===== config.mk =====
export PLATFORM = ihp-sg13g2
export DESIGN_NAME = addr_gen_arbiter
export DESIGN_NICKNAME = d
export VERILOG_FILES = /design/src/rtl/addr_gen_arbiter.sv
export SDC_FILE = /design/constraint.sdc
export NUM_CORES = 1
export LEC_CHECK = 0
export ABC_AREA = 1
export BUFFER_PORTS_ARGS = -buffer_cell sg13g2_buf_2
export CAP_MARGIN = 5
export CORE_MARGIN = 20
export CORE_UTILIZATION = 35
export CTS_CLUSTER_DIAMETER = 40
export DETAILED_ROUTE_END_ITERATION = 12
export GPL_TIMING_DRIVEN = 1
export PLACE_DENSITY = 0.54
export SLEW_MARGIN = 10
export SYNTH_ARGS = -nofsm -noshare
export SYNTH_HDL_FRONTEND = slang
export SYNTH_SLANG_ARGS = --single-unit

===== constraint.sdc =====
create_clock -name clk -period 2 [get_ports clk]
set_input_delay 0.4 -clock clk [delete_from_list [all_inputs] [get_ports clk]]
set_output_delay 0.4 -clock clk [all_outputs]
set_load 0.1 [all_outputs]

===== src/rtl/addr_gen_arbiter.sv =====
// rtl/addr_gen_arbiter.sv - two-requester round-robin arbiter driving a linear address sweep
module addr_gen_arbiter #(
   parameter int ADDR_W = 13
) (
   input  logic              clk,
   input  logic              rstx,
   input  logic              req0,
   input  logic              req1,
   input  logic [ADDR_W-1:0] base0,
   input  logic [ADDR_W-1:0] base1,
   input  logic [ADDR_W-1:0] cnt0,
   input  logic [ADDR_W-1:0] cnt1,
   input  logic              ack,
   output logic              gnt0,
   output logic              gnt1,
   output logic              done0,
   output logic              done1,
   output logic [ADDR_W-1:0] addr,
   output logic              addr_valid,
   output logic              last,
   output logic              busy
);

   typedef enum logic [1:0] {
      IDLE = 2'd0,
      RUN  = 2'd1,
      DONE = 2'd2
   } state_t;

   state_t            state_q, state_d;
   logic [ADDR_W-1:0] addr_q, addr_d;
   logic [ADDR_W-1:0] rem_q, rem_d;
   logic              sel_q, sel_d;
   // prio_q names the requester that wins the next tie
   logic              prio_q, prio_d;
   logic              pick;

   always_ff @(posedge clk) begin
      if (rstx) begin
         state_q <= IDLE;
         addr_q  <= '0;
         rem_q   <= '0;
         sel_q   <= 1'b0;
         prio_q  <= 1'b0;
      end else begin
         state_q <= state_d;
         addr_q  <= addr_d;
         rem_q   <= rem_d;
         sel_q   <= sel_d;
         prio_q  <= prio_d;
      end
   end

   always_comb begin
      state_d = state_q;
      addr_d  = addr_q;
      rem_d   = rem_q;
      sel_d   = sel_q;
      prio_d  = prio_q;
      pick    = (req0 && req1) ? prio_q : req1;
      case (state_q)
         IDLE: begin
            if (req0 || req1) begin
               sel_d   = pick;
               addr_d  = pick ? base1 : base0;
               rem_d   = pick ? cnt1 : cnt0;
               state_d = RUN;
            end
         end
         RUN: begin
            if (ack) begin
               if (rem_q == '0) begin
                  state_d = DONE;
               end else begin
                  addr_d = addr_q + ADDR_W'(1);
                  rem_d  = rem_q - ADDR_W'(1);
               end
            end
         end
         DONE: begin
            prio_d  = ~sel_q;
            state_d = IDLE;
         end
         default: state_d = IDLE;
      endcase
   end

   assign addr_valid = (state_q == RUN);
   assign gnt0       = addr_valid && !sel_q;
   assign gnt1       = addr_valid && sel_q;
   assign done0      = (state_q == DONE) && !sel_q;
   assign done1      = (state_q == DONE) && sel_q;
   assign last       = addr_valid && (rem_q == '0);
   assign busy       = (state_q != IDLE);
   assign addr       = addr_q;

endmodule


==> out/metrics.yaml, run 1 <==
floorplanning:
  rows: 28
  die_w_um: 150
  initial_utilization_pct: 36.4
  dieArea_sq_um: 22400
  nWellTaps: 0
  die_h_um: 150
  num_io_pins: 77
  coreArea_sq_um: 11600
critical_path:
  crit_slowest_cell: "dfrbpq_2"
  cp.required_ns: 1.60
  path_buf_inv: 1
  cpLargestDelayFamily: "simple AND/OR/NAND/NOR gates"
  worst_setup_path_end_kind: "output pin"
  cp_max_fo: 4
  max_stage_delay_ns: 0.21
  critPathLaunchType: "flip-flop"
  critPathKind: "reg2out"
  cp.arrival_ns: 1.49
  cp_cell_sequence: "nor2_2, nand4_1, nor3_2, nand4_1, nor2_2, nand2_2, nor3_2, buf_8"
drt:
  vias_per_cell: 5.23
  wirelength_um: 9520
  wl_per_cell_um: 21.0
  drc: 0
  firstDrtPassIters: 4
  drt_iter0_markers: 79
  via_count: 2374
  ant_nets: 0
layout:
  nets: 511
  area_growth_pct: 26.9
  final_cells: 454
  drive_gt1_share_pct: 31.1
  post-route-cell-area_sq_um: 5350
  diodes: 0
yosys:
  yosysWarnings: 1
  ys_seq_elements: 30
  yosysTopAreaCell: "dfrbpq_1"
  netlist.area_leader.share_pct: 34.8
  ys_top_cells_by_count: "a21oi_1 (43), inv_1 (35), nor2_1 (35), o21ai_1 (33), dfrbpq_1 (30)"
  synth_area_sq_um: 4220
  synth_ff_type: "dfrbpq_1"
  syn_area_per_cell_sq_um: 13.2
  yosysMostFrequentCell: "a21oi_1"
  yosysUniqueCellTypes: 27
  synthTopCellsByArea: "dfrbpq_1 (35%), a21oi_1 (9.2%), o21ai_1 (7.1%), a21oi_2 (6.5%), nor2_1 (6.0%)"
  synth-seq-area-share_pct: 34.8
  synthesis.instances: 320
place:
  place.detailed.hpwl_um: 7710
  post-place-ws_ns: 0.129
  place_congestion: 0.501
  port_buffers: 76
  post-place-cells: 435
  place_area_sq_um: 5130
hold_path:
  hp-class: "reg2reg"
clock_network:
  numCtsBuffers: 9
  cts_htree_levels: 3
  cts_sinks: 30
  clk_latency_ns: 0.22
  cts_root_buf: "buf_4"
  clkTransAtPathRegs_ns: 0.04
  cts_tree: "done"
  clock_path_buffers: 2
global_routing:
  grt_pass1_vias: 2404
  track_usage_pct: 5.97
  grt_pass1_wl_um: 14800
  grt_max_degree: 9
  grt.overflow.total: 0
  antenna_found_initial: 0
timing:
  setup_viol: 0
  setup_slack_ns: 0.112
  fin_crit_ns: 1.89
  period_share_pct: 94.4
  hold_ws_ns: 0.313
  drv_fanout: 0
  fmax_mhz: 530
  tightest_slew_ns: 0.264
  drv_slew: 0
  relSlewSlack_pct: 89.5
  fin_skew_ns: 0.00401
  hold_viol: 0
  tns_ns: 0
run:
  cap_violations: 0
power_and_ir_drop:
  cellLeakagePower_nw: 404
  vdd_ir_drop_max_mv: 3.02
  power_density_nw_per_um2: 379
status:
  outcome: "finished clean"
layer usage:
| layer | global-route usage (%) | vias up | wire [um] |
|---|---|---|---|
| Metal1 | - | 1312 | - |
| Metal2 | 15.3 | 1021 | 5260 |
| Metal3 | 9.26 | 39 | 4050 |
| Metal4 | 0 | 2 | 207 |
| Metal5 | 0 | - | 8 |
cells in the final DEF (no fill, tap or decap):
master     n
a21o_1     1
a21oi_1   43
a21oi_2   19
a221oi_1   1
a22oi_1    1
and2_1     2
buf_1     34
buf_2     77
buf_4      9
buf_8      1
dfrbpq_1  28
dfrbpq_2   2
inv_1     37
inv_4      1
mux2_1     5
nand2_1   21
nand2_2    5
nand2b_1   9
nand3_1    7
nand3b_1   1
nand4_1    3
nor2_1    33
nor2_2    21
nor2b_1    6
nor2b_2    1
nor3_1     7
nor3_2     5
o21ai_1   33
tiehi     30
xnor2_1    8
xor2_1     3
final timing paths:
check | startpoint | end | slack [ns] | cells past startpoint
max | rem_q[1] | last | 0.11 | 8
min | addr[8] | addr[8] | 0.31 | 2
max reg2reg | rem_q[1] | addr[7] | 0.17 | 12
min reg2reg | addr[8] | addr[8] | 0.31 | 2
where the power goes:
| group | internal (W) | switching (W) | total, W |
|---|---|---|---|
| registers | 0.000928 | 0.0000611 | 0.000989 |
| clock network | 0.000167 | 0.000155 | 0.000322 |
| logic | 0.000242 | 0.000475 | 0.000718 |
| total | 0.00134 | 0.000691 | 0.00203 |
metrics by stage:
| step | util [%] | power [W] |
|---|---|---|
| floorplan | - | 0.00156 |
| global placement | 44.3 | 0.00170 |
| detailed placement | 44.3 | 0.00170 |
| CTS | 45.6 | 0.00203 |
| global route | 46.2 | 0.00214 |
| finish | 46.2 | 0.00203 |
final cells by class:
class	instances	area [sq um]
repair buffers	112	969
flip-flops and latches	30	1470
clock buffers	9	131
fillers	773	6230
clock inverters	2	10.9
multi-input cells	235	2350
inverters	36	201
tie cells	30	218
logic make-up after synthesis:
family | after synthesis | synth area share [%]
DFF | 30 | 34.8
muxes | 5 | 2.15
and+or+nand+nor | 121 | 25.5
buffers and inverters | 54 | 9.81
other | 1 | 0.172
xor gates and xnor gates | 11 | 3.78
AOI/OAI and AO/OA | 98 | 23.8
worst register-to-register path, stage delays in order, from the launching register on:
cell and delay, ns:
dfrbpq_2 0.21, nor2_2 0.06, nand4_1 0.20, nor3_2 0.16
nand4_1 0.17, buf_1 0.12, nor3_2 0.10, nand3_1 0.16
nand2_2 0.14, buf_1 0.21, nor2_1 0.08, a21oi_2 0.07
nor2_2 0.03
repair_timing:
| action | in CTS | in global routing |
|---|---|---|
| gates resized for setup | 0 | 7 |
| setup endpoints to repair | 1 | 13 |
| hold endpoints to repair | 0 | 0 |
| setup buffers | 1 | 7 |
| pin swaps | 1 | 6 |
| cloned | 0 | 0 |
| hold buffers | 0 | 0 |
state kept, by name, indices dropped and copies added, names as in the netlist:
| name | count |
|---|---|
| rem_q | 13 |
| state_q | 2 |
| sel_q | 1 |
| addr | 13 |
| prio_q | 1 |
Note: power is estimated with default switching activity, not from simulation.
==> inputs of run 2 (changes only) <==
--- a/config.mk
+++ b/config.mk
@@ -14,6 +14,7 @@
 export DETAILED_ROUTE_END_ITERATION = 12
 export GPL_TIMING_DRIVEN = 1
 export PLACE_DENSITY = 0.54
+export RECOVER_POWER = 100
 export SLEW_MARGIN = 10
 export SYNTH_ARGS = -nofsm -noshare
 export SYNTH_HDL_FRONTEND = slang
==> run 2 against run 1 <==
  * Total power decreased by 1.6%
  * Clock power about the same
  * Maximum frequency about the same
  * Via count decreased by 0.93%
==> out/metrics.yaml, run 2 (synthesis results as in run 1) <==
timing:
  tightest_slew_ns: 0.432  # +0.168 ns
  setup_viol: 0  # unchanged
  drv_slew: 0  # unchanged
  rsz0062_at_grt: "false"
  fin_skew_ns: 0.00445  # +0.000447 ns
  drv_fanout: 0  # unchanged
  fmax_mhz: 530  # about the same
  relSlewSlack_pct: 82.8  # -6.7 points
  hold_viol: 0  # unchanged
  hold_ws_ns: 0.316  # +0.00339 ns
  fin_crit_ns: 1.89  # +0.000485 ns
  tns_ns: 0  # unchanged
  period_share_pct: 94.4  # about the same
global_routing:
  track_usage_pct: 5.97  # unchanged
  grt_max_degree: 9  # unchanged
  grt_pass1_vias: 2404  # unchanged
  grt_pass1_wl_um: 14800  # unchanged
  grt.overflow.total: 0  # unchanged
  antenna_found_initial: 0  # unchanged
floorplanning:
  initial_utilization_pct: 36.4  # unchanged
  die_w_um: 150  # unchanged
  num_io_pins: 77  # unchanged
  coreArea_sq_um: 11600  # unchanged
  rows: 28  # unchanged
  dieArea_sq_um: 22400  # unchanged
  die_h_um: 150  # unchanged
  nWellTaps: 0  # unchanged
drt:
  wl_per_cell_um: 21.0  # +0.16%
  wirelength_um: 9540  # +0.16%
  firstDrtPassIters: 4  # unchanged
  metal4_length_um: 104  # -50%
  metal3_length_um: 4060  # +0.32%
  ant_nets: 0  # unchanged
  drc: 0  # unchanged
  drt_iter0_markers: 99  # +25%
  drt-metal2-wl_um: 5370  # +2.1%
  vias_per_cell: 5.18  # -0.93%
  via_count: 2352  # -0.93%
clock_network:
  cts_htree_levels: 3  # unchanged
  cts_hold_buffers: 0  # unchanged
  cts_tree: "done"
  numCtsBuffers: 9  # unchanged
  cts_root_buf: "buf_4"
  clk_latency_ns: 0.22  # about the same
  clock_path_buffers: 2  # unchanged
  clkTransAtPathRegs_ns: 0.04  # about the same
  cts_sinks: 30  # unchanged
hold_path:
  hp-class: "reg2reg"
critical_path:
  path_buf_inv: 1  # unchanged
  cp.arrival_ns: 1.49  # about the same
  cp.required_ns: 1.60  # about the same
  max_stage_delay_ns: 0.20  # about the same
  cp_max_fo: 4  # unchanged
  r2r_setup_slack_ns: 0.18  # about the same
  cp_cell_sequence: "nor2_2, nand4_1, nor3_2, nand4_1, nor2_2, nand2_2, nor3_2, buf_8"
  crit_slowest_cell: "dfrbpq_2"
  worst_setup_path_end_kind: "output pin"
  critPathLaunchType: "flip-flop"
  cpLargestDelayFamily: "simple AND/OR/NAND/NOR gates"
  critPathKind: "reg2out"
run:
  cap_violations: 0  # unchanged
layout:
  drive_gt1_share_pct: 23.6  # -7.5 points
  diodes: 0  # unchanged
  nets: 511  # unchanged
  area_growth_pct: 24.2
  final_cells: 454  # unchanged
  layout_common_cells: "buf_2 (59), buf_1 (52), a21oi_1 (50), inv_1 (37), nor2_1 (37)"
  final_core_util_pct: 45.2  # -0.99 points
  final_common_cell: "buf_2"
status:
  outcome: "finished clean"
place:
  port_buffers: 76  # unchanged
  post-place-cells: 435  # unchanged
  place.detailed.hpwl_um: 7710  # unchanged
  place_congestion: 0.501  # unchanged
power_and_ir_drop:
  vdd_ir_drop_max_mv: 2.75  # -8.7%
  power_density_nw_per_um2: 381  # +0.55%
  power_w: 0.00200  # -1.6%
  cellLeakagePower_nw: 407  # +0.62%
==> run 2: layout make-up <==
cell class | instances | area, sq um
flip-flops and latches | 30 | 1470
repair buffers | 112 | 936
inverters | 36 | 198
clock buffers | 9 | 131
multi-input cells | 235 | 2270
fillers | 794 | 6340
tie cells | 30 | 218
clock inverters | 2 | 10.9
==> run 2: layer usage <==
| metal | vias up | global-route usage, % | share of wire [%] |
|---|---|---|---|
| Metal3 | 29 | 9.26 | 43 |
| Metal4 | 0 | 0 | 1.1 |
| Metal5 | - | 0 | 0 |
| Metal1 | 1310 | - | - |
| Metal2 | 1013 | 15.3 | 56 |
==> run 2: what timing repair did <==
item                       CTS  global route
pin swaps                    1             6
setup endpoints to repair    1            13
setup buffers                1             7
gates resized for setup      0             7
==> run 2: worst paths after layout <==
kind,startpoint,cells past startpoint,to
setup reg to reg,rem_q[1],12,addr[2]
hold / removal,prio_q,2,prio_q
setup / recovery,rem_q[1],8,last
hold reg to reg,prio_q,2,prio_q
==> run 2: worst reg2reg max path: stages (launching register included) <==
cell and delay, ns:
dfrbpq_2 0.20, nor2_2 0.06, nand4_1 0.20, nor3_2 0.16
nand4_1 0.17, buf_1 0.12, nor3_2 0.10, nand3_1 0.16
nand2_2 0.13, buf_1 0.19, nor2_1 0.06, a21oi_1 0.09
nor2_2 0.04
==> run 2: where the power goes <==
group / switching, W / internal [W]
Combinational: 0.000463 / 0.000225
Clock: 0.000156 / 0.000167
Sequential: 0.0000582 / 0.000928
==> run 2: metrics by stage <==
stage | instance area [sq um] | worst slack (ns)
after global placement | 5130 | 0.169
after detailed placement | 5130 | 0.129
final | 5240 | 0.112
after global routing | 5240 | 0.00274
after floorplan | 4440 | 0.0760
after CTS | 5280 | 0.0472
